This run uses the ASAP7 PDK with modified .lib files. The gates' delay, capacitance and power values were changed, so the results differ from those of the original ASAP7. The other PDK files (.lef, .gds, wire RC) are unchanged.

## src/rtl/asm_pkg.sv

```systemverilog
// ---------------------------------------------------------------------------
// asm_pkg
// Shared definitions for the ASM per-nibble code interface:
//   - nibble / code-field geometry
//   - alphabet value of a SEL code
//   - post-accumulate FSM state encoding
//   - bit offset of nibble i inside a packed SEL/SL code vector
// ---------------------------------------------------------------------------
package asm_pkg;

    localparam int NIBBLE_WIDTH      = 4;
    localparam int LOG2_NIBBLE_WIDTH = 2;

    typedef enum logic [1:0] {
        ST_IDLE = 2'd0,
        ST_PRE  = 2'd1,
        ST_ACC  = 2'd2,
        ST_DONE = 2'd3
    } state_t;

    // Odd alphabet {1,3,5,7} selected by a 2-bit code.
    function automatic logic [2:0] alph(input logic [LOG2_NIBBLE_WIDTH-1:0] sel);
        return {sel, 1'b1};
    endfunction

    // LSB position of nibble i's field in a packed code vector.
    function automatic int code_lsb(input int nibble);
        return nibble * LOG2_NIBBLE_WIDTH;
    endfunction

endpackage

```

## src/rtl/asm_alphabet_precompute.sv

```systemverilog
// ---------------------------------------------------------------------------
// asm_alphabet_precompute
// Registers the four odd multiples of B used by the accumulator.
// Only adds/subtracts of shifted B are used; no multiplier.
// Ports:
//   clk, rst      clock / synchronous active-high reset
//   i_en          load the multiples this cycle
//   i_b           multiplicand B
//   o_m1..o_m7    registered 1B, 3B, 5B, 7B (WIDTH+3 bits)
// ---------------------------------------------------------------------------
module asm_alphabet_precompute #(
    parameter int WIDTH = 32
) (
    input  logic             clk,
    input  logic             rst,
    input  logic             i_en,
    input  logic [WIDTH-1:0] i_b,
    output logic [WIDTH+2:0] o_m1,
    output logic [WIDTH+2:0] o_m3,
    output logic [WIDTH+2:0] o_m5,
    output logic [WIDTH+2:0] o_m7
);

    localparam int MW = WIDTH + 3;

    logic [MW-1:0] w_b;

    assign w_b = MW'(i_b);

    always_ff @(posedge clk) begin
        if (rst) begin
            o_m1 <= '0;
            o_m3 <= '0;
            o_m5 <= '0;
            o_m7 <= '0;
        end else if (i_en) begin
            o_m1 <= w_b;
            o_m3 <= w_b + (w_b << 1);
            o_m5 <= w_b + (w_b << 2);
            // 8B-B cannot underflow and 8B fits in WIDTH+3 bits.
            o_m7 <= (w_b << 3) - w_b;
        end
    end

endmodule

```

## src/rtl/asm_post_accumulate.sv

```systemverilog
// ---------------------------------------------------------------------------
// asm_post_accumulate
// Rebuilds the approximate product from the per-nibble {SEL,SL} codes of A
// and multiplicand B: P = sum over nibbles of NZ_i * (alph(SEL_i)*B << SL_i) << 4i.
// One nibble is added per cycle after a one-cycle precompute of {1,3,5,7}*B.
// One operation in flight; result offered on a valid/ready handshake.
// Ports:
//   clk, rst              clock / synchronous active-high reset
//   in_valid, in_ready    input handshake (accepted only in IDLE)
//   SL_in, SEL_in         packed 2-bit codes, nibble i at [2i+1:2i]
//   NZ_in                 nibble-nonzero mask
//   B                     unsigned multiplicand
//   out_valid, out_ready  output handshake
//   P                     unsigned product, 2*WIDTH+2 bits
// ---------------------------------------------------------------------------
module asm_post_accumulate
    import asm_pkg::*;
#(
    parameter int WIDTH = 32
) (
    input  logic                                               clk,
    input  logic                                               rst,
    input  logic                                               in_valid,
    output logic                                               in_ready,
    input  logic [LOG2_NIBBLE_WIDTH*(WIDTH/NIBBLE_WIDTH)-1:0]  SL_in,
    input  logic [LOG2_NIBBLE_WIDTH*(WIDTH/NIBBLE_WIDTH)-1:0]  SEL_in,
    input  logic [WIDTH/NIBBLE_WIDTH-1:0]                      NZ_in,
    input  logic [WIDTH-1:0]                                   B,
    output logic                                               out_valid,
    input  logic                                               out_ready,
    output logic [2*WIDTH+1:0]                                 P
);

    localparam int NIBBLES = WIDTH / NIBBLE_WIDTH;
    localparam int PW      = 2 * WIDTH + 2;
    localparam int MW      = WIDTH + 3;
    localparam int CODEW   = LOG2_NIBBLE_WIDTH * NIBBLES;
    localparam int CW      = (NIBBLES > 1) ? $clog2(NIBBLES) : 1;
    localparam int SHW     = $clog2(PW) + 1;

    state_t                       r_state;
    logic [CODEW-1:0]             r_sl;
    logic [CODEW-1:0]             r_sel;
    logic [NIBBLES-1:0]           r_nz;
    logic [WIDTH-1:0]             r_b;
    logic [CW-1:0]                r_cnt;
    logic [PW-1:0]                r_acc;
    logic [PW-1:0]                r_p;
    logic                         r_out_valid;

    logic [MW-1:0]                w_m1, w_m3, w_m5, w_m7;
    logic [LOG2_NIBBLE_WIDTH-1:0] w_sel;
    logic [LOG2_NIBBLE_WIDTH-1:0] w_sl;
    logic                         w_nz;
    logic [MW-1:0]                w_mult;
    logic [SHW-1:0]               w_shamt;
    logic [PW-1:0]                w_term;
    logic                         w_last;

    asm_alphabet_precompute #(
        .WIDTH (WIDTH)
    ) u_precompute (
        .clk  (clk),
        .rst  (rst),
        .i_en (r_state == ST_PRE),
        .i_b  (r_b),
        .o_m1 (w_m1),
        .o_m3 (w_m3),
        .o_m5 (w_m5),
        .o_m7 (w_m7)
    );

    // Term for the nibble selected by the counter.
    always_comb begin
        // NOTE: every output gets a default first so no path can infer a latch.
        w_sel  = '0;
        w_sl   = '0;
        w_nz   = 1'b0;
        w_mult = '0;
        for (int i = 0; i < NIBBLES; i++) begin
            if (r_cnt == CW'(i)) begin
                w_sel = r_sel[code_lsb(i) +: LOG2_NIBBLE_WIDTH];
                w_sl  = r_sl[code_lsb(i) +: LOG2_NIBBLE_WIDTH];
                w_nz  = r_nz[i];
            end
        end
        case (w_sel)
            2'd0:    w_mult = w_m1;
            2'd1:    w_mult = w_m3;
            2'd2:    w_mult = w_m5;
            default: w_mult = w_m7;
        endcase
        w_shamt = SHW'(w_sl) + SHW'(r_cnt) * SHW'(NIBBLE_WIDTH);
        w_term  = w_nz ? (PW'(w_mult) << w_shamt) : '0;
    end

    assign w_last = (r_cnt == CW'(NIBBLES - 1));

    always_ff @(posedge clk) begin
        if (rst) begin
            r_state     <= ST_IDLE;
            r_sl        <= '0;
            r_sel       <= '0;
            r_nz        <= '0;
            r_b         <= '0;
            r_cnt       <= '0;
            r_acc       <= '0;
            r_p         <= '0;
            r_out_valid <= 1'b0;
        end else begin
            // NOTE: non-blocking assignments so every register samples pre-edge values.
            case (r_state)
                ST_IDLE: begin
                    if (in_valid) begin
                        r_sl    <= SL_in;
                        r_sel   <= SEL_in;
                        r_nz    <= NZ_in;
                        r_b     <= B;
                        r_acc   <= '0;
                        r_cnt   <= '0;
                        r_state <= ST_PRE;
                    end
                end
                ST_PRE: begin
                    r_state <= ST_ACC;
                end
                ST_ACC: begin
                    r_acc <= r_acc + w_term;
                    if (w_last) begin
                        // P is only updated here, so it holds through DONE and IDLE.
                        r_p         <= r_acc + w_term;
                        r_out_valid <= 1'b1;
                        r_state     <= ST_DONE;
                    end else begin
                        r_cnt <= r_cnt + 1'b1;
                    end
                end
                ST_DONE: begin
                    if (out_ready) begin
                        r_out_valid <= 1'b0;
                        r_state     <= ST_IDLE;
                    end
                end
                default: r_state <= ST_IDLE;
            endcase
        end
    end

    // Gated by rst so the block never advertises readiness while held in reset.
    assign in_ready  = (r_state == ST_IDLE) && !rst;
    assign out_valid = r_out_valid;
    assign P         = r_p;

endmodule

```

## config.mk

```make
export PLATFORM = asap7
export DESIGN_NAME = asm_post_accumulate
export DESIGN_NICKNAME = d
export VERILOG_FILES = /design/src/rtl/asm_pkg.sv /design/src/rtl/asm_alphabet_precompute.sv /design/src/rtl/asm_post_accumulate.sv
export SDC_FILE = /design/constraint.sdc
export NUM_CORES = 1
export LEC_CHECK = 0
export ABC_AREA = 1
export BC_NLDM_LIB_FILES = /design/modified/asap7sc7p5t_AO_RVT_FF_nldm_211120.lib /design/modified/asap7sc7p5t_INVBUF_RVT_FF_nldm_220122.lib /design/modified/asap7sc7p5t_OA_RVT_FF_nldm_211120.lib /design/modified/asap7sc7p5t_SIMPLE_RVT_FF_nldm_211120.lib /design/modified/asap7sc7p5t_SEQ_RVT_FF_nldm_220123.lib
export BUFFER_PORTS_ARGS = -buffer_cell BUFx2_ASAP7_75t_R
export CAP_MARGIN = 20
export CELL_PAD_IN_SITES_DETAIL_PLACEMENT = 1
export CELL_PAD_IN_SITES_GLOBAL_PLACEMENT = 1
export CORE_UTILIZATION = 50
export CORNER = BC
export DETAILED_ROUTE_END_ITERATION = 8
export GPL_TIMING_DRIVEN = 0
export PLACE_DENSITY = 0.95
export SLEW_MARGIN = 10
export SYNTH_ARGS = -nofsm -noshare
export SYNTH_HDL_FRONTEND = slang
export SYNTH_SLANG_ARGS = --single-unit
```

## constraint.sdc

```tcl
# times in ps, capacitances in fF
create_clock -name clk -period 710 [get_ports clk]
set_input_delay 0 -clock clk [delete_from_list [all_inputs] [get_ports clk]]
set_output_delay 0 -clock clk [all_outputs]
set_load 3 [all_outputs]
```

## asap7_excerpts/config.mk

```make
# From asap7/config.mk (excerpt)
# A value set with ?= is a default, which the design's own settings replace.
export DONT_USE_CELLS          = *x1p*_ASAP7* *xp*_ASAP7*
export DONT_USE_CELLS          += SDF* ICG*
export IO_PLACER_H             ?= M4
export IO_PLACER_V             ?= M5
export PLACE_DENSITY ?= 0.60
export MIN_ROUTING_LAYER       ?= M2
export MIN_CLK_ROUTING_LAYER   ?= M4
export MAX_ROUTING_LAYER       ?= M7
```

## asap7_excerpts/tech.lef

```lef
# From asap7/lef/asap7_tech_1x_201209.lef (excerpt)
LAYER M1
  TYPE ROUTING ;
  DIRECTION VERTICAL ;
  PITCH 0.036 ;
  WIDTH 0.018 ;
END M1
LAYER M2
  TYPE ROUTING ;
  DIRECTION HORIZONTAL ;
  WIDTH 0.018 ;
  PITCH 0.045 0.036 ;
END M2
LAYER M3
  TYPE ROUTING ;
  DIRECTION VERTICAL ;
  PITCH 0.036 ;
  WIDTH 0.018 ;
END M3
LAYER M4
  TYPE ROUTING ;
  DIRECTION HORIZONTAL ;
  PITCH 0.048 ;
  WIDTH 0.024 ;
END M4
LAYER M5
  TYPE ROUTING ;
  DIRECTION VERTICAL ;
  PITCH 0.048 ;
  WIDTH 0.024 ;
END M5
LAYER M6
  TYPE ROUTING ;
  DIRECTION HORIZONTAL ;
  PITCH 0.064 ;
  WIDTH 0.032 ;
END M6
LAYER M7
  TYPE ROUTING ;
  DIRECTION VERTICAL ;
  PITCH 0.064 ;
  WIDTH 0.032 ;
  TYPE ROUTING ;
  DIRECTION VERTICAL ;
END M7
# From asap7/lef/asap7sc7p5t_28_R_1x_220121a.lef (excerpt)
SITE asap7sc7p5t
  CLASS CORE ;
  SIZE 0.054 BY 0.270 ;
END asap7sc7p5t
```

## asap7_excerpts/setRC.tcl

```tcl
# From asap7/setRC.tcl (excerpt)
# kohm/um and fF/um, for estimates until the routed wires are extracted.
set_layer_rc -layer M2 -resistance 4.62311E-02 -capacitance 1.84542E-01
set_layer_rc -layer M3 -resistance 3.63251E-02 -capacitance 1.53955E-01
set_layer_rc -layer M4 -resistance 2.03083E-02 -capacitance 1.89434E-01
set_layer_rc -layer M5 -resistance 1.93005E-02 -capacitance 1.71593E-01
set_layer_rc -layer M6 -resistance 1.18619E-02 -capacitance 1.76146E-01
set_layer_rc -layer M7 -resistance 1.25311E-02 -capacitance 1.47030E-01
set_wire_rc -signal -resistance 3.23151E-02 -capacitance 1.73323E-01
set_wire_rc -clock -resistance 5.13971E-02 -capacitance 1.44549E-01
```

## asap7_excerpts/modified/cells.lib

```liberty
/* modified .lib (not the original values) */
/* Excerpt of the modified library that the flow read. It holds, for a selection of cell families,
   the type with the most instances after synthesis of run 1. Some cells of the worst setup path
   after synthesis of run 1 are included. Some of that path's arcs have their delay table, with only
   the index points near the path's slews and loads. Further tables are examples, with their first
   few index points only. Units and nominal conditions, the same in each file, are given once.
   Everything else is left out. */
/* /design/modified/asap7sc7p5t_AO_RVT_FF_nldm_211120.lib (modified) */
library (asap7sc7p5t_AO_RVT_FF_nldm_211120) {
  delay_model : table_lookup;
  capacitive_load_unit (1,ff);
  leakage_power_unit : "1pW";
  time_unit : "1ps";
  voltage_unit : "1V";
  input_threshold_pct_fall : 50;
  input_threshold_pct_rise : 50;
  nom_voltage : 0.77;
  output_threshold_pct_fall : 50;
  output_threshold_pct_rise : 50;
  slew_lower_threshold_pct_fall : 10;
  slew_lower_threshold_pct_rise : 10;
  slew_upper_threshold_pct_fall : 90;
  slew_upper_threshold_pct_rise : 90;
  lu_table_template (delay_template_7x7_x1) {
    variable_1 : input_net_transition;
    variable_2 : total_output_net_capacitance;
  }
  power_lut_template (power_template_7x7_x1) {
    variable_1 : input_transition_time;
    variable_2 : total_output_net_capacitance;
  }
  cell (AO21x1_ASAP7_75t_R) {
    area : 0.08748;
    leakage_power () {
      value : 80.3748;
    }
    pin (Y) {
      direction : output;
      function : "(A1 * A2) + (B)";
      max_capacitance : 46.08;
      internal_power () {
        related_pin : "B";
        when : "(!A1 * !A2)";
        rise_power (power_template_7x7_x1) {
          index_1 ("5, 10");
          index_2 ("0.72, 1.44, 2.88");
          values ( \
            "0.104633, 0.109555, 0.113824", \
            "0.0996089, 0.103659, 0.108078" \
          );
        }
      }
    }
    pin (A1) {
      direction : input;
      capacitance : 0.706809;
    }
    pin (A2) {
      direction : input;
      capacitance : 0.722957;
    }
    pin (B) {
      direction : input;
      capacitance : 0.723288;
    }
  }
  cell (AO21x2_ASAP7_75t_R) {
    area : 0.10206;
    pin (Y) {
      direction : output;
      function : "(A1 * A2) + (B)";
      max_capacitance : 92.16;
      timing () {
        related_pin : "A2";
        timing_sense : positive_unate;
        timing_type : combinational;
        cell_rise (delay_template_7x7_x1) {
          index_1 ("10, 20");
          index_2 ("2.88, 5.76");
          values ( \
            "16.3997, 20.1655", \
            "18.6604, 22.409" \
          );
        }
      }
    }
    pin (A1) {
      direction : input;
      capacitance : 0.706384;
    }
    pin (A2) {
      direction : input;
      capacitance : 0.724536;
    }
    pin (B) {
      direction : input;
      capacitance : 0.724825;
    }
  }
}
/* /design/modified/asap7sc7p5t_INVBUF_RVT_FF_nldm_220122.lib (modified) */
library (asap7sc7p5t_INVBUF_RVT_FF_nldm_211120) {
  lu_table_template (delay_template_7x7_x1) {
    variable_1 : input_net_transition;
    variable_2 : total_output_net_capacitance;
  }
  cell (BUFx12f_ASAP7_75t_R) {
    area : 0.26244;
    pin (Y) {
      direction : output;
      function : "A";
      max_capacitance : 368.64;
      timing () {
        related_pin : "A";
        timing_sense : positive_unate;
        timing_type : combinational;
        cell_fall (delay_template_7x7_x1) {
          index_1 ("40, 80");
          index_2 ("11.52, 23.04");
          values ( \
            "32.0761, 36.3182", \
            "40.762, 45.241" \
          );
        }
      }
    }
    pin (A) {
      direction : input;
      capacitance : 3.09608;
    }
  }
  cell (BUFx2_ASAP7_75t_R) {
    area : 0.0729;
    leakage_power () {
      value : 46.0987;
    }
    pin (Y) {
      direction : output;
      function : "A";
      max_capacitance : 92.16;
    }
    pin (A) {
      direction : input;
      capacitance : 0.68668;
    }
  }
  cell (INVx1_ASAP7_75t_R) {
    area : 0.04374;
    leakage_power () {
      value : 32.9424;
    }
    pin (Y) {
      direction : output;
      function : "!A";
      max_capacitance : 46.08;
    }
    pin (A) {
      direction : input;
      capacitance : 0.847808;
    }
  }
  cell (INVx3_ASAP7_75t_R) {
    area : 0.0729;
    pin (Y) {
      direction : output;
      function : "!A";
      max_capacitance : 92.16;
      timing () {
        related_pin : "A";
        timing_sense : negative_unate;
        timing_type : combinational;
        cell_fall (delay_template_7x7_x1) {
          index_1 ("40, 80");
          index_2 ("11.52, 23.04");
          values ( \
            "21.0644, 31.2154", \
            "27.3029, 40.661" \
          );
        }
      }
    }
    pin (A) {
      direction : input;
      capacitance : 2.42972;
    }
  }
}
/* /design/modified/asap7sc7p5t_OA_RVT_FF_nldm_211120.lib (modified) */
library (asap7sc7p5t_OA_RVT_FF_nldm_211120) {
  lu_table_template (delay_template_7x7_x1) {
    variable_1 : input_net_transition;
    variable_2 : total_output_net_capacitance;
  }
  power_lut_template (power_template_7x7_x1) {
    variable_1 : input_transition_time;
    variable_2 : total_output_net_capacitance;
  }
  cell (OA21x2_ASAP7_75t_R) {
    area : 0.10206;
    leakage_power () {
      value : 69.8519;
    }
    pin (Y) {
      direction : output;
      function : "(A1 * B) + (A2 * B)";
      max_capacitance : 92.16;
      timing () {
        related_pin : "A1";
        timing_sense : positive_unate;
        timing_type : combinational;
        cell_rise (delay_template_7x7_x1) {
          index_1 ("5, 10, 20");
          index_2 ("1.44, 2.88, 5.76");
          values ( \
            "24.4592, 28.4166, 35.1954", \
            "26.7446, 30.703, 37.4765", \
            "31.1265, 35.0441, 41.8038" \
          );
        }
      }
      internal_power () {
        related_pin : "B";
        when : "(!A1 * A2)";
        rise_power (power_template_7x7_x1) {
          index_1 ("5, 10");
          index_2 ("1.44, 2.88");
          values ( \
            "0.163614, 0.171186", \
            "0.159168, 0.166237" \
          );
        }
      }
    }
    pin (A1) {
      direction : input;
      capacitance : 0.834782;
    }
    pin (A2) {
      direction : input;
      capacitance : 0.875462;
    }
    pin (B) {
      direction : input;
      capacitance : 0.859033;
    }
  }
}
/* /design/modified/asap7sc7p5t_SIMPLE_RVT_FF_nldm_211120.lib (modified) */
library (asap7sc7p5t_SIMPLE_RVT_FF_nldm_250407) {
  lu_table_template (delay_template_7x7) {
    variable_1 : input_net_transition;
    variable_2 : total_output_net_capacitance;
  }
  cell (AND2x2_ASAP7_75t_R) {
    area : 0.08748;
    cell_leakage_power : 94.1312;
    leakage_power () {
      value : 94.1312;
    }
    pin (Y) {
      direction : output;
      function : "(A * B)";
      max_capacitance : 92.16;
      timing () {
        related_pin : "A";
        timing_sense : positive_unate;
        timing_type : combinational;
        cell_rise (delay_template_7x7) {
          index_1 ("5, 10");
          index_2 ("1.44, 2.88, 5.76");
          values ( \
            "21.6965, 25.4116, 31.8201", \
            "23.1447, 26.8562, 33.2563" \
          );
        }
      }
    }
    pin (A) {
      direction : input;
      capacitance : 0.791738;
    }
    pin (B) {
      direction : input;
      capacitance : 0.807815;
    }
  }
  cell (MAJx2_ASAP7_75t_R) {
    area : 0.13122;
    cell_leakage_power : 82.0775;
    leakage_power () {
      value : 82.0775;
    }
    pin (Y) {
      direction : output;
      function : "(A * B) + (A * C) + (B * C)";
      max_capacitance : 92.16;
      timing () {
        related_pin : "A";
        timing_sense : positive_unate;
        timing_type : combinational;
        cell_rise (delay_template_7x7) {
          index_1 ("5, 10, 20");
          index_2 ("1.44, 2.88");
          values ( \
            "17.7505, 20.4968", \
            "19.2933, 22.0353", \
            "22.345, 25.0789" \
          );
        }
      }
    }
    pin (A) {
      direction : input;
      capacitance : 0.7393;
    }
    pin (B) {
      direction : input;
      capacitance : 1.40078;
    }
    pin (C) {
      direction : input;
      capacitance : 1.20631;
    }
  }
  cell (NAND2x1_ASAP7_75t_R) {
    area : 0.08748;
    cell_leakage_power : 72.2926;
    leakage_power () {
      value : 72.2926;
    }
    pin (Y) {
      direction : output;
      function : "(!A) + (!B)";
      max_capacitance : 46.08;
      timing () {
        related_pin : "B";
        timing_sense : negative_unate;
        timing_type : combinational;
        cell_fall (delay_template_7x7) {
          index_1 ("10, 20");
          index_2 ("0.72, 1.44");
          values ( \
            "9.19761, 11.9093", \
            "11.1392, 14.7388" \
          );
        }
      }
    }
    pin (A) {
      direction : input;
      capacitance : 1.55373;
    }
    pin (B) {
      direction : input;
      capacitance : 1.55599;
    }
  }
  cell (NOR2x1_ASAP7_75t_R) {
    area : 0.08748;
    cell_leakage_power : 41.7443;
    leakage_power () {
      value : 41.7443;
    }
    pin (Y) {
      direction : output;
      function : "(!A * !B)";
      max_capacitance : 46.08;
    }
    pin (A) {
      direction : input;
      capacitance : 1.50343;
    }
    pin (B) {
      direction : input;
      capacitance : 1.52378;
    }
  }
  cell (NOR2x2_ASAP7_75t_R) {
    area : 0.1458;
    pin (Y) {
      direction : output;
      function : "(!A * !B)";
      max_capacitance : 92.16;
      timing () {
        related_pin : "B";
        timing_sense : negative_unate;
        timing_type : combinational;
        cell_fall (delay_template_7x7) {
          index_1 ("5, 10, 20");
          index_2 ("2.88, 5.76, 11.52");
          values ( \
            "8.32465, 12.088, 19.4165", \
            "9.92167, 13.7287, 21.1086", \
            "12.4772, 17.0065, 24.4933" \
          );
        }
      }
    }
    pin (A) {
      direction : input;
      capacitance : 2.90947;
    }
    pin (B) {
      direction : input;
      capacitance : 3.07268;
    }
  }
  cell (OR2x2_ASAP7_75t_R) {
    area : 0.08748;
    cell_leakage_power : 53.3995;
    leakage_power () {
      value : 53.3995;
    }
    pin (Y) {
      direction : output;
      function : "(A) + (B)";
      max_capacitance : 92.16;
      timing () {
        related_pin : "A";
        timing_sense : positive_unate;
        timing_type : combinational;
        cell_rise (delay_template_7x7) {
          index_1 ("5, 10, 20");
          index_2 ("1.44, 2.88");
          values ( \
            "18.8545, 21.9635", \
            "20.9146, 24.0156", \
            "24.7974, 27.8982" \
          );
        }
      }
    }
    pin (A) {
      direction : input;
      capacitance : 0.694684;
    }
    pin (B) {
      direction : input;
      capacitance : 0.692171;
    }
  }
  cell (XOR2x2_ASAP7_75t_R) {
    area : 0.16038;
    cell_leakage_power : 110.404;
    leakage_power () {
      value : 110.404;
    }
    pin (Y) {
      direction : output;
      function : "(A * !B) + (!A * B)";
      max_capacitance : 92.16;
      timing () {
        related_pin : "A";
        timing_sense : non_unate;
        timing_type : combinational;
        cell_rise (delay_template_7x7) {
          index_1 ("10, 20");
          index_2 ("1.44, 2.88");
          values ( \
            "35.6954, 39.4577", \
            "39.4032, 43.1687" \
          );
        }
      }
    }
    pin (A) {
      direction : input;
      capacitance : 1.1452;
    }
    pin (B) {
      direction : input;
      capacitance : 1.244;
    }
  }
}
/* /design/modified/asap7sc7p5t_SEQ_RVT_FF_nldm_220123.lib (modified) */
library (asap7sc7p5t_SEQ_RVT_FF_nldm_220123) {
  lu_table_template (delay_template_7x7) {
    variable_1 : input_net_transition;
    variable_2 : total_output_net_capacitance;
  }
  power_lut_template (passive_power_template_7x1) {
    variable_1 : input_transition_time;
  }
  cell (DFFHQNx1_ASAP7_75t_R) {
    area : 0.2916;
    leakage_power () {
      value : 94.9397;
    }
    pin (QN) {
      direction : output;
      function : "IQN";
      max_capacitance : 46.08;
      timing () {
        related_pin : "CLK";
        timing_sense : non_unate;
        timing_type : rising_edge;
        cell_rise (delay_template_7x7) {
          index_1 ("5, 10");
          index_2 ("2.88, 5.76");
          values ( \
            "65.5007, 79.5402", \
            "67.8712, 81.9423" \
          );
        }
      }
    }
    pin (CLK) {
      direction : input;
      capacitance : 0.647292;
      internal_power () {
        when : "(!D * !QN)";
        fall_power (passive_power_template_7x1) {
          index_1 ("5, 10");
          values ( \
            "0.985416, 0.977462" \
          );
        }
      }
    }
    pin (D) {
      direction : input;
      capacitance : 0.770474;
    }
    ff (IQN,IQNN) {
      clocked_on : "CLK";
      next_state : "!D";
    }
  }
}
```

(results with the modified .lib)
# After elaboration in Yosys (flattened, before gate mapping)

Cells that the tools add are included.

Input bits: 76
Register bits: 347

Mux-type cells: 38
Equal/unequal tests: 16
Reductions and logical operators: 13
Shift-type cells: 1
Add/subtract/negate cells: 6

Operators by type and width:

| operator              | number |
|---|---|
| $mux W66              | 2 |
| $pmux W66 S2          | 1 |
| $pmux W35 S3          | 1 |
| $add A66 B66 Y66      | 1 |
| $shl A35 B6 Y66       | 1 |
| $mux W2               | 19 |
| $add A32 B34 Y35      | 1 |
| $sub A35 B32 Y35      | 1 |
| $add A32 B33 Y34      | 1 |
| $eq A3 B3 Y1 const B  | 4 |
| $mux W1               | 10 |
| $reduce_and A3 Y1     | 3 |
| $ne A2 B2 Y1 const B  | 4 |
| $pmux W2 S4           | 1 |
| $add A2 B5 Y6         | 1 |
| $eq A2 B2 Y1 const B  | 3 |
| $eq A3 B2 Y1 const B  | 2 |
| $mux W3               | 2 |
| $pmux W3 S2           | 1 |
| $reduce_and A2 Y1     | 3 |
| $eq A2 B1 Y1 const B  | 2 |
| $logic_not A2 Y1      | 2 |
| $reduce_bool A2 Y1    | 2 |
| $add A3 B1 Y3 const B | 1 |
| 5 further kinds       | 5 |

# Logic depth before layout (Yosys ltp)

Gate-level depths: netlist of run 1.

Depth in word-level cells: 15
Mapped depth: 33
Depth with buffers taken out: 31

# Modules after synthesis

A second synthesis of run 1 with hierarchy kept.

Cell total of the unflattened synthesis: 4765
Area total of the unflattened synthesis: 509.542 um^2

Modules (own cells, without submodules):

| module                  | area an instance (um^2) | cells each | sequential area each (um^2) | instances |
|---|---|---|---|---|
| asm_post_accumulate     | 314.899                 | 2942       | 61.236                      | 1 |
| asm_alphabet_precompute | 194.643                 | 1823       | 38.200                      | 1 |

# Worst setup path before layout of run 1

OpenSTA, ideal clock, no wires.

Kind: register to register
From: reg r_cnt[0]
To: reg r_acc[44]
Data arrival time: 634.9 ps
Path slack: 54.3 ps
Cell stages (with the launch flop): 28
Buffers on the path: 1
Setup time: 20.8 ps
Cell sequence: DFFHQNx1 INVx3 NOR3x1 AOI22x1 INVx2 NOR2x2 NAND2x2 NOR2x2 BUFx12f AOI22x1 AOI21x1 INVx2 AO21x1 AO21x1 AO21x2 NOR2x2 INVx1 AO21x2 AOI22x1 INVx2 NOR2x2 NAND2x1 INVx1 AO21x2 AO21x1 XOR2x2 NAND2x1 AOI21x1

Longest elaborated chain between the ends: 15

Ends and longest elaborated chain:

| item                                                   | line                       | source |
|---|---|---|
| start, declared                                        | asm_post_accumulate.sv:46  | `logic [CW-1:0] r_cnt;` |
| start signal, assigned                                 | asm_post_accumulate.sv:135 | `r_cnt <= r_cnt + 1'b1;` |
| branches (longest 12 deep; another with $add A2 B5 Y6) | n/a                        |  |
| $mux W66 *                                             | asm_post_accumulate.sv:94  | `w_term = w_nz ? (PW'(w_mult) << w_shamt) : '0;` |
| $add A66 B66 Y66 *                                     | asm_post_accumulate.sv:128 | `r_acc <= r_acc + w_term;` |
| $pmux W66 S2 *                                         | asm_post_accumulate.sv:112 | `case (r_state)` |
| end signal, assigned                                   | asm_post_accumulate.sv:128 |  |
| end, declared                                          | asm_post_accumulate.sv:47  | `logic [PW-1:0] r_acc;` |

Mark *: on every way between the ends.
A chain may end at the register's enable or synchronous reset.

# Worst setup path after layout of run 1

Ends and elaborated chain as after synthesis.

# Use of the excerpt's cells after synthesis of run 1

Instances and area:

| cell             | number | total area (um^2) |
|---|---|---|
| INVx1            | 770    | 33.680 |
| AO21x1           | 611    | 53.450 |
| NOR2x1           | 407    | 35.604 |
| OA21x2           | 387    | 39.497 |
| DFFHQNx1         | 341    | 99.436 |
| BUFx2            | 192    | 13.997 |
| NAND2x1          | 157    | 13.734 |
| AND2x2           | 110    | 9.623 |
| XOR2x2           | 97     | 15.557 |
| MAJx2            | 41     | 5.380 |
| NOR2x2           | 28     | 4.082 |
| AO21x2           | 19     | 1.939 |
| OR2x2            | 11     | 0.962 |
| BUFx12f          | 4      | 1.050 |
| INVx3            | 1      | 0.073 |
| other types (32) | 1092   | 153.367 |
| total            | 4268   | 481.432 |

# Worst setup path after synthesis of run 1, arc by arc

OpenSTA, ideal clock, no wires.

Kind: register to register
Clock arrival at the launching flip-flop: 0.0 ps

Arcs:

| cell           | pins    | edge in and out | input transition (ps) | output load (fF) | cell delay (ps) | arrival at the output (ps) |
|---|---|---|---|---|---|---|
| DFFHQNx1       | CLK->QN | rise->rise      | 0.0                   | 5.52             | 76.0            | 76.0 |
| INVx3          | A->Y    | rise->fall      | 62.6                  | 14.62            | 27.8            | 103.8 |
| NOR3x1         | A->Y    | fall->rise      | 36.0                  | 6.02             | 32.0            | 135.8 |
| AOI22x1        | B1->Y   | rise->fall      | 48.6                  | 3.19             | 16.5            | 152.3 |
| INVx2          | A->Y    | fall->rise      | 23.4                  | 3.07             | 11.9            | 164.2 |
| NOR2x2         | B->Y    | rise->fall      | 14.4                  | 6.32             | 15.9            | 180.0 |
| NAND2x2        | A->Y    | fall->rise      | 22.6                  | 16.40            | 50.2            | 230.2 |
| NOR2x2         | A->Y    | rise->fall      | 82.2                  | 13.34            | 45.6            | 275.8 |
| BUFx12f        | A->Y    | fall->fall      | 56.5                  | 12.84            | 36.1            | 311.9 |
| AOI22x1        | A1->Y   | fall->rise      | 16.2                  | 2.48             | 14.6            | 326.5 |
| AOI21x1        | A2->Y   | rise->fall      | 20.2                  | 4.27             | 13.9            | 340.4 |
| INVx2          | A->Y    | fall->rise      | 23.1                  | 1.41             | 8.4             | 348.8 |
| [4 not listed] | n/a     | n/a             | n/a                   | n/a              | n/a             | n/a |
| INVx1          | A->Y    | fall->rise      | 23.4                  | 1.45             | 11.9            | 429.1 |
| AO21x2         | A2->Y   | rise->rise      | 14.3                  | 4.07             | 18.9            | 448.0 |
| AOI22x1        | B1->Y   | rise->fall      | 13.9                  | 5.29             | 15.7            | 463.8 |
| INVx2          | A->Y    | fall->rise      | 27.3                  | 4.27             | 14.7            | 478.4 |
| NOR2x2         | A->Y    | rise->fall      | 18.3                  | 3.04             | 13.8            | 492.2 |
| NAND2x1        | A->Y    | fall->rise      | 16.1                  | 3.80             | 29.4            | 521.6 |
| INVx1          | A->Y    | rise->fall      | 42.5                  | 1.97             | 14.9            | 536.5 |
| AO21x2         | A2->Y   | fall->fall      | 18.5                  | 3.15             | 20.2            | 556.7 |
| AO21x1         | A1->Y   | fall->fall      | 10.6                  | 2.22             | 17.3            | 574.1 |
| XOR2x2         | A->Y    | fall->rise      | 12.2                  | 2.40             | 39.0            | 613.1 |
| NAND2x1        | B->Y    | rise->fall      | 17.0                  | 1.24             | 13.0            | 626.1 |
| AOI21x1        | A2->Y   | fall->rise      | 17.3                  | 0.77             | 8.8             | 634.9 |

Data arrival time: 634.9 ps
Data required time: 689.2 ps
Path slack: 54.3 ps

(results with the modified .lib)
==> metrics.txt, run 1 <==
CP bufs+invs 8; async set-reset flop share out of synthesis 0%; WP data required 800 ps; Cells after Synth 4268; drt wl/cell 3.74 um; most frequent cells in the layout 778 x BUFx2, 744 x INVx1, 603 x AO21x1, 399 x AOI21x1, 394 x NOR2x1; RD Place Congestion 0.653; Core ar. 954 um2; Register Area 99.5 um2; vias per inst 8.87; area grow syn2layout 15.3%; post-synth net total 4346; Worst VDD drop 0.00307 V; Tot Pwr 3390 uW; Overflow after GRT 0; Max Fanout on Critical Path 6; Slew @ Worst Pin 120 ps; hold violation count in the final report 2; CTS tree done; Syn Std Cell Area 481 um2; Max Root-Sink Buffers 3; CP Capture Type register; first-pass detailed-route iteration total 7; die width 33.0 um; fin cells 5285; row count 114; DP Wirelength 12.0 mm; Pleak 0.289 uW; post-route ant nets 0; Initial Util 50.5%; Num CTS Buffers 20; vias in the first global route 41517; Via Count 46901; TNS Setup -3482 ps; Final Skew 27.7 ps; DIE HEIGHT 33.0 um; most used cell along the critical path AO21x1; Critical Path Start Type register; Crit-path slowest cell DFFHQNx2; Comb pwr share 45.2%; failing checks hold timing, setup timing; internal power 2040 uW; worst stage delay on the critical path 88 ps; Port Buf Inserts 143; Sw Pwr 1350 uW; total track usage 19.4%; fillers 7264; multi-input combinational cell area 328 um2; CP arrival 866 ps; leading post-synthesis cells by cell area DFFHQNx1 21%, AO21x1 11%, AOI21x1 9.7%; setup ws final -65.5 ps; Slew HR 62.5%; Final Setup Violations 96; final hold slack -1.47 ps; area leader, netlist DFFHQNx1; clock share of power 21.7%; H-Tree Depth 1; Initial DRC Count 861; critical path class register to register; syn_area_per_cell 0.113 um2; Yosys Warn Count 1; most common cell after layout, fill and taps aside BUFx2; unrepaired setup endpoints after global routing true; Yosys reg bits 341; largest net degree at the start of global routing 26; Seq pwr share 33.2%; Clock Pin Slew Worst Setup and Hold Paths 35 ps; Tcrit/Tclk final 109%; Yosys cell types 47; Detailed Route WL 19.8 mm; share of the synthesized area in the top cell type 20.7%; delay-heaviest family, CP compound AO/OA/AOI/OAI gates; sw frac 39.7%; Final nets 5064; Cell Pwr Density 6110 nW/um2; DRC Markers 0; Primary FF master, synth DFFHQNx1; placed cell count 4697; fin util 58.2%; # IOs 144; Root Driver BUFx8; Period minus WS final 775 ps; status finished with violations; fmax 1.29 GHz; antenna cell count 0; Die Area 1090 um2; first-pass GRT wire length 25.6 mm; Clock Latency Late Sink 132 ps; clock tree sinks 341; fin. max-slew vios 0; sequential fraction of the synthesis area 20.7%; Hold Crit Class input port to register; Max Cap Viol 0; share of cells above drive strength 1 40.3%
worst paths after layout:
kind / start / to / slack (ps) / depth (start not counted)
worst min register to register: P[24] / P[24] / 59 / 1
worst min-delay path: B[4] / r_b[4] / -1 / 8
worst max-delay path: r_cnt[0] / r_acc[44] / -65 / 28
worst max register to register: r_cnt[0] / r_acc[44] / -65 / 28
per-stage QoR:
stage          setup slack [ps]  cell area (um2)
3_3_place_gp              -35.5              500
5_1_grt                   -55.2              555
3_5_place_dp              -46.1              500
2_1_floorplan              54.3              481
4_1_cts                   -2.12              545
6_report                  -65.5              555
cells in the mapped netlist (18+ instances only):
library cell	number
AND2x2	110
NAND2x1	157
AOI211x1	148
NOR3x1	32
DFFHQNx1	341
AO32x1	33
AOI21x1	399
OA211x2	33
NOR2x1	407
AO31x2	18
AO21x2	19
AND3x1	21
OA21x2	387
XOR2x2	97
INVx1	770
BUFx3	29
AO21x1	611
MAJx2	41
XNOR2x2	77
AOI22x1	78
INVx2	56
AO211x2	82
NOR2x2	28
BUFx2	192
worst reg2reg max path: cells and delay by family (launching register included):
| family | cells | stage delay (ps) |
|---|---|---|
| AOI/OAI and AO/OA | 12 | 229 |
| xor gates and xnor gates | 1 | 45 |
| and+or+nand+nor | 7 | 187 |
| DFF | 1 | 88 |
| buffers and inverters | 8 | 185 |
state kept, by name, summed over array words and instances, names as in the netlist:
register,flops
P,66
u_precompute.o_m1,30
u_precompute.o_m3,32
r_state,2
u_precompute.o_m7,35
r_nz,8
r_acc,66
r_cnt,3
r_b,32
r_sl,16
u_precompute.o_m5,34
out_valid,1
r_sel,16
routing by layer:
| metal | up-vias | global-route usage, % | wire, um |
|---|---|---|---|
| M5 | 29 | 9.28 | 1660 |
| M7 | - | 0 | 38 |
| M1 | 15605 | - | - |
| M6 | 10 | 0 | 22 |
| M2 | 25160 | 37.0 | 5330 |
| M4 | 1168 | 4.59 | 2620 |
| M3 | 4929 | 43.0 | 10100 |
logic make-up (layout without fill, tap and decap cells):
kind of cell | Yosys count | in the layout | synth area share, %
AOI/OAI and AO/OA | 1845 | 1845 | 44.7
xor gates and xnor gates | 176 | 176 | 5.87
adders and majority gates | 43 | 43 | 1.20
buffers and inverters | 1067 | 1798 | 11.7
DFF | 341 | 341 | 20.7
and+or+nand+nor | 796 | 796 | 15.8
timing repair:
action / in CTS / in global routing
pin swaps: 16 / 65
hold buffers: 442 / 0
gates cloned: 3 / 3
hold endpoints to repair: 167 / 0
resized for setup: 40 / 81
endpoints found under the setup margin: 91 / 87
setup buffers: 24 / 81
power groups by stage:
stage / registers (uW) / logic (uW) / clock network [uW]
2_1_floorplan: 1150 / 1110 / 0
3_3_place_gp: 1150 / 1270 / 0
3_5_place_dp: 1150 / 1280 / 0
4_1_cts: 1110 / 1380 / 701
5_1_grt: 1120 / 1540 / 740
6_report: 1120 / 1530 / 735
final cells by class:
cell class,count,share of cell area (%)
inverter,830,6.81
clock inverter,10,0.331
timing repair buffer,696,9.57
sequential,341,17.9
clock buffer,25,1.16
multi-input combinational,2860,59.1
buffer,237,3.64
tap,286,1.50
No activity file was read; power rests on OpenSTA's default activity.
==> run 2: changes to the inputs <==
Settings changed: CORE_ASPECT_RATIO set to 1.2.
(results with the modified .lib)
==> run 2 against run 1 <==
Effect of this change:
- the run ends with setup timing unresolved
- final area rose by 2.1%
- total power is 0.29% higher
- clock power is 6.7% lower
- maximum frequency is 4.4% higher
- register-to-register slack improved by 33 ps
- largest cell class unchanged
- count of clock-buffer cells in the layout down 3
- via count increased by 2.8%
- global-route usage hardly changed
- routed wire length grew 6.1%
- critical path type unchanged
- sequential share of layout area down 0.36 points
- sequential power about the same
==> metrics.txt, run 2 (synthesis gave the netlist of run 1 again) <==
status finished with violations; failing checks setup timing; Crit-path slowest cell DFFHQNx1; Reg-to-Reg End P[63]; clock share of power 20.2% (-1.5 points); Design Area, Final 566 um2 (+2.1%); die width 30.3 um (-8.2%); post-route ant nets 0 (unchanged); Cell Pwr Density 6000 nW/um2 (-1.7%); Worst VDD drop 0.00307 V (-0.20%); Initial Util 50.4% (about the same); Final Setup Violations 83 (-14%); total track usage 19.4% (+0.024 points); CP arrival 829 ps (-36 ps); Overflow after GRT 0 (unchanged); clock tree sinks 341 (unchanged); unrepaired setup endpoints after global routing true; first-pass detailed-route iteration total 5 (-2); RD Place Congestion 0.710 (+8.8%); row count 125 (+9.6%); WHS Path Cells 8 (unchanged); CP Capture Type register; Final Skew 15.3 ps (-12.4 ps); Comb pwr share 46.7% (+1.5 points); Final nets 5143 (+1.6%); Core ar. 955 um2 (about the same); vias in the first global route 42041 (+1.3%); Initial DRC Count 746 (-13%); DRC Markers 0 (unchanged); R2R Path Start r_cnt[1]; antenna cell count 0 (unchanged); Placed Instance Area 501 um2 (+0.16%); critical path class register to register; sw frac 39.8% (about the same); Detailed Route WL 21.0 mm (+6.1%); Via Count 48193 (+2.8%); R2R depth 29 (+3.6%); H-Tree Depth 1 (unchanged); area grow syn2layout 17.6%; CTS tree done; Slew HR 65.1% (+2.6 points); Critical Path Start Type register; Seq pwr share 33.1% (about the same); Pleak 0.298 uW (+2.9%); largest net degree at the start of global routing 28 (+7.7%); Period minus WS final 743 ps (-32.9 ps); most used cell along the critical path AOI21x1; drt wl/cell 3.89 um (+4.0%); internal power 2050 uW (+0.24%); worst stage delay on the critical path 71 ps (-17 ps); fin. max-slew vios 0 (unchanged); WP data required 797 ps (-3 ps); hold violation count in the final report 0 (-2); setup ws final -32.6 ps (+32.9 ps); DIE HEIGHT 36.0 um (+9.0%); Clock Pin Slew Worst Setup and Hold Paths 27 ps (-8 ps); Min-Delay Startpoint B[28]; most common cell after layout, fill and taps aside BUFx2; Clock Latency Late Sink 115 ps (-16 ps); fmax 1.35 GHz (+4.4%); DP Wirelength 12.4 mm (+3.1%); # IOs 144 (unchanged); Max Cap Viol 0 (unchanged); Slew @ Worst Pin 112 ps (-8.21 ps); Max Fanout on Critical Path 8 (+2); share of cells above drive strength 1 42.5% (+2.2 points); Hold EP r_b[28]; first-pass GRT wire length 25.9 mm (+0.98%); flop-to-flop setup slack -33 ps (+33 ps); most frequent cells in the layout 774 x BUFx2, 731 x INVx1, 577 x AO21x1, 399 x AOI21x1, 387 x OA21x2; Die Area 1090 um2 (about the same); Sw Pwr 1350 uW (+0.36%); fin util 59.3% (+1.1 points); Num CTS Buffers 19 (-5.0%); vias per inst 8.94 (+0.73%); Port Buf Inserts 143 (unchanged); Max Root-Sink Buffers 3 (unchanged); Tcrit/Tclk final 105% (-4.6 points); Hold Crit Class input port to register; Root Driver BUFx8
run 2: cell count changes in the layout (fill, tap and decap cells not counted), moves of 6 or more:
cell | before | now
AO21x1 | 603 | 577
NAND2x1 | 142 | 135
AO21x2 | 27 | 53
NAND2x2 | 26 | 33
INVx1 | 744 | 731
BUFx12f | 4 | 10
NOR2x2 | 41 | 55
NOR2x1 | 394 | 380
INVx2 | 82 | 93
BUFx6f | 33 | 39
BUFx3 | 114 | 183
run 2: how the worst max path moves through the flow:
stage	slack, ps	endpoint	start
after detailed placement	-40	r_acc[44]	r_cnt[0]
after global placement	-34	r_acc[44]	r_cnt[0]
final	-33	P[63]	r_cnt[1]
after global routing	-33	P[64]	r_cnt[1]
after CTS	-0.03	r_acc[44]	r_cnt[1]
after floorplan	54	r_acc[44]	r_cnt[0]
run 2: area by class of cell:
type,count,area (um2)
clock buffers,22,5.96
plain buffers,237,21.1
multi-input cells,2860,330
well taps,313,9.13
fillers,7268,389
repair buffers,776,60.6
inverters,830,38.0
clock inverters,12,2.25
flip-flops and latches,341,99.5
run 2: critical path: cells and delay by family, from the launching register on:
| family | cells | cell delay [ps] |
|---|---|---|
| buffers and inverters | 8 | 174 |
| and+or+nand+nor | 12 | 285 |
| AOI/OAI and AO/OA | 9 | 150 |
| DFF | 1 | 71 |
run 2: layer usage:
| metal | track usage, % | vias to the layer above | routed length (um) |
|---|---|---|---|
| M7 | 0.741 | - | 97 |
| M6 | 0.318 | 22 | 17 |
| M5 | 10.6 | 32 | 2120 |
| M4 | 3.76 | 1335 | 2540 |
| M3 | 44.7 | 5179 | 11000 |
| M2 | 34.0 | 25863 | 5220 |
| M1 | - | 15762 | - |
run 2: what timing repair did:
action | 4_1_cts | 5_1_grt
gates cloned | 2 | 4
setup buffers | 24 | 161
endpoints found under the setup margin | 83 | 94
hold endpoints to repair | 127 | 0
pin swaps | 14 | 171
resized for setup | 35 | 171
hold buffers | 442 | 0
run 2: through the flow:
step           setup slack [ps]  cells  total power [uW]  hold WS [ps]  setup TNS [ps]
6_report                  -32.6   5391              3400          13.7           -1582
5_1_grt                   -33.4   5391              3420          11.5           -1637
4_1_cts                 -0.0293   5226              3170          2.76         -0.0293
3_5_place_dp              -40.0   4724              2440          27.0           -1176
3_3_place_gp              -34.3   4724              2420          26.8            -801
2_1_floorplan              54.3   4268              2270          9.48               0
run 2: power groups by stage:
| stage | Clock [uW] | Combinational, uW | Sequential [uW] |
|---|---|---|---|
| after global routing | 698 | 1590 | 1130 |
| after detailed placement | 0 | 1290 | 1150 |
| after floorplan | 0 | 1110 | 1150 |
| after CTS | 666 | 1390 | 1120 |
| final | 686 | 1590 | 1120 |
| after global placement | 0 | 1270 | 1150 |
==> run 3: changes to the inputs <==
Settings changed: CORE_MARGIN set to 1.5, CORE_UTILIZATION 50 to 54.
Clock period 710 ps to 910 ps, I/O delays scaled along.
(results with the modified .lib)
==> run 3 against run 2 <==
Effect of this change:
- the run ends with hold timing unresolved
- final area is 4.6% lower
- non-clock buffer count is 191 lower
- worst setup slack better by 130 ps
- cell count is 3.8% lower
- worst hold slack worse by 17 ps
- first-iteration DRC count is 10% higher
- utilization is 1.9 points higher
- critical path type unchanged
- largest power group unchanged
- highest routed layer unchanged
==> metrics.txt, run 3 (synthesis gave the netlist of run 1 again) <==
Initial DRC Count 823 (+10%); fillers 7049 (-3.0%); Detailed Route WL 18.7 mm (-11%); fin cells 5188 (-3.8%); critical path class register to register; Overflow after GRT 0 (unchanged); Critical Path Source r_cnt[0]; Period minus WS final 813 ps (+69.9 ps); delay-heaviest family, CP simple AND/OR/NAND/NOR gates; Tot Pwr 2540 uW (-25%); Critical Path Start Type register; Seq pwr share 34.6% (+1.5 points); Clock Latency Late Sink 126 ps (+11 ps); Initial Util 54.6% (+4.2 points); Max Root-Sink Buffers 3 (unchanged); Max Cap Viol 0 (unchanged); sw frac 39.6% (-0.19 points); R2R Path Start r_cnt[0]; clock tree sinks 341 (unchanged); drt wl/cell 3.61 um (-7.2%); post-CTS sizing 0 (-100%); vias in the first global route 42083 (+0.10%); WP data required 996 ps (+200 ps); Hold Crit Class input port to register; share of cells above drive strength 1 37.6% (-4.9 points); Via Count 44893 (-6.8%); Port Buf Inserts 143 (unchanged); CTS tree done; Final Skew 27.1 ps (+11.8 ps); TNS Setup 0 ps (+1582 ps); antenna cell count 0 (unchanged); vias per inst 8.65 (-3.2%); M4 WL 1.95 mm (-23%); post-route ant nets 0 (unchanged); DIE HEIGHT 35.7 um (-0.79%); area grow syn2layout 12.2%; most used cell along the critical path AO21x1; Sw Pwr 1000 uW (-26%); unrepaired setup endpoints after global routing false; die width 30.3 um (-0.23%); CP bufs+invs 4 (-4); DRC Markers 0 (unchanged); failing checks hold timing; first-pass detailed-route iteration total 4 (-1); total track usage 19.9% (+0.55 points); M3 Wirelength 9.75 mm (-11%); Num CTS Buffers 19 (unchanged); row count 120 (-4.0%); # IOs 144 (unchanged); RD Place Congestion 0.675 (-5.0%); H-Tree Depth 1 (unchanged); Crit-path slowest cell DFFHQNx1; Slew @ Worst Pin 114 ps (+1.93 ps); setup ws final 97.5 ps (+130 ps); first-pass GRT wire length 26.4 mm (+1.9%); Cell Pwr Density 4690 nW/um2 (-22%); CP Capture Type register; worst stage delay on the critical path 94 ps (+24 ps); Final Setup Violations 0 (-100%); Max Fanout on Critical Path 10 (+2); fin util 61.2% (+1.9 points); fin. max-slew vios 0 (unchanged); fmax 1.23 GHz (-8.6%); Slew HR 64.5% (-0.60 points); Final nets 4952 (-3.7%); placed cell count 4712 (-0.25%); Min-Delay Startpoint rst; Clock Pin Slew Worst Setup and Hold Paths 51 ps (+24 ps); DP Wirelength 12.3 mm (about the same); wire length on M2 4.97 mm (-4.9%); Root Driver BUFx8; CP arrival 899 ps (+70 ps); clock share of power 20.8% (+0.6 points); Worst VDD drop 0.00441 V (+44%); most frequent cells in the layout 777 x BUFx2, 770 x INVx1, 611 x AO21x1, 407 x NOR2x1, 399 x AOI21x1; Pleak 0.278 uW (-6.7%); Die Area 1080 um2 (-1.0%); final hold slack -3.55 ps (-17.3 ps); DP Worst Slack 166 ps (+206 ps); largest net degree at the start of global routing 26 (-7.1%); internal power 1530 uW (-25%); Core ar. 882 um2 (-7.7%); hold violation count in the final report 1 (+1); Tcrit/Tclk final 89.3% (-15 points); Comb pwr share 44.6% (-2.1 points); status finished with violations; most common cell after layout, fill and taps aside BUFx2
[run 3: worst paths after layout]
kind / slack (ps) / endpoint / cells after the start
max: 97 / P[39] / 25
min: -4 / r_sl[13] / 7
max reg2reg: 97 / P[39] / 25
min reg2reg: 59 / P[25] / 1
[run 3: final cells by class]
class                           instances  area [um2]  area share [%]
Tap cell                              301        8.78            1.63
Sequential cell                       341        99.4            18.4
Clock buffer                           21        5.89            1.09
Inverter                              830        37.4            6.92
Multi-Input combinational cell       2860         325            60.3
Buffer                                237        19.2            3.55
Clock inverter                         13        1.33           0.246
Timing Repair Buffer                  585        42.6            7.90
[run 3: stage by stage]
step / cell area [um2] / hold WS, ps
floorplan: 481 / 9.48
global placement: 501 / 26.8
detailed placement: 501 / 26.9
CTS: 540 / 2.51
global route: 540 / 0.198
finish: 540 / -3.55
[run 3: power by group through the flow]
stage          sequential [uW]  clock, uW  combinational [uW]
2_1_floorplan              898          0                 869
3_3_place_gp               900          0                 991
3_5_place_dp               901          0                1000
4_1_cts                    870        513                1070
5_1_grt                    878        539                1140
6_report                   877        527                1130
[run 3: worst reg2reg max path: cells and delay by family (launching register included)]
kind,cells,stage delay (ps)
AO/OA/AOI/OAI,12,250
XOR/XNOR,1,59
buffers and inverters,4,102
flip-flops,1,94
AND/OR/NAND/NOR,8,269
[run 3: per-layer routing]
layer,part of all wire [%],vias to the layer above,track usage [%]
M3,52,4027,45.6
M6,0.13,19,0.180
M2,27,24343,34.2
M7,0.30,-,0.509
M5,11,31,12.6
M1,-,15384,-
M4,10,1089,3.84
[run 3: what timing repair did]
| item | in CTS | in global routing |
|---|---|---|
| endpoints found under the hold margin | 123 | 0 |
| setup buffers | 0 | 0 |
| hold buffers | 442 | 0 |
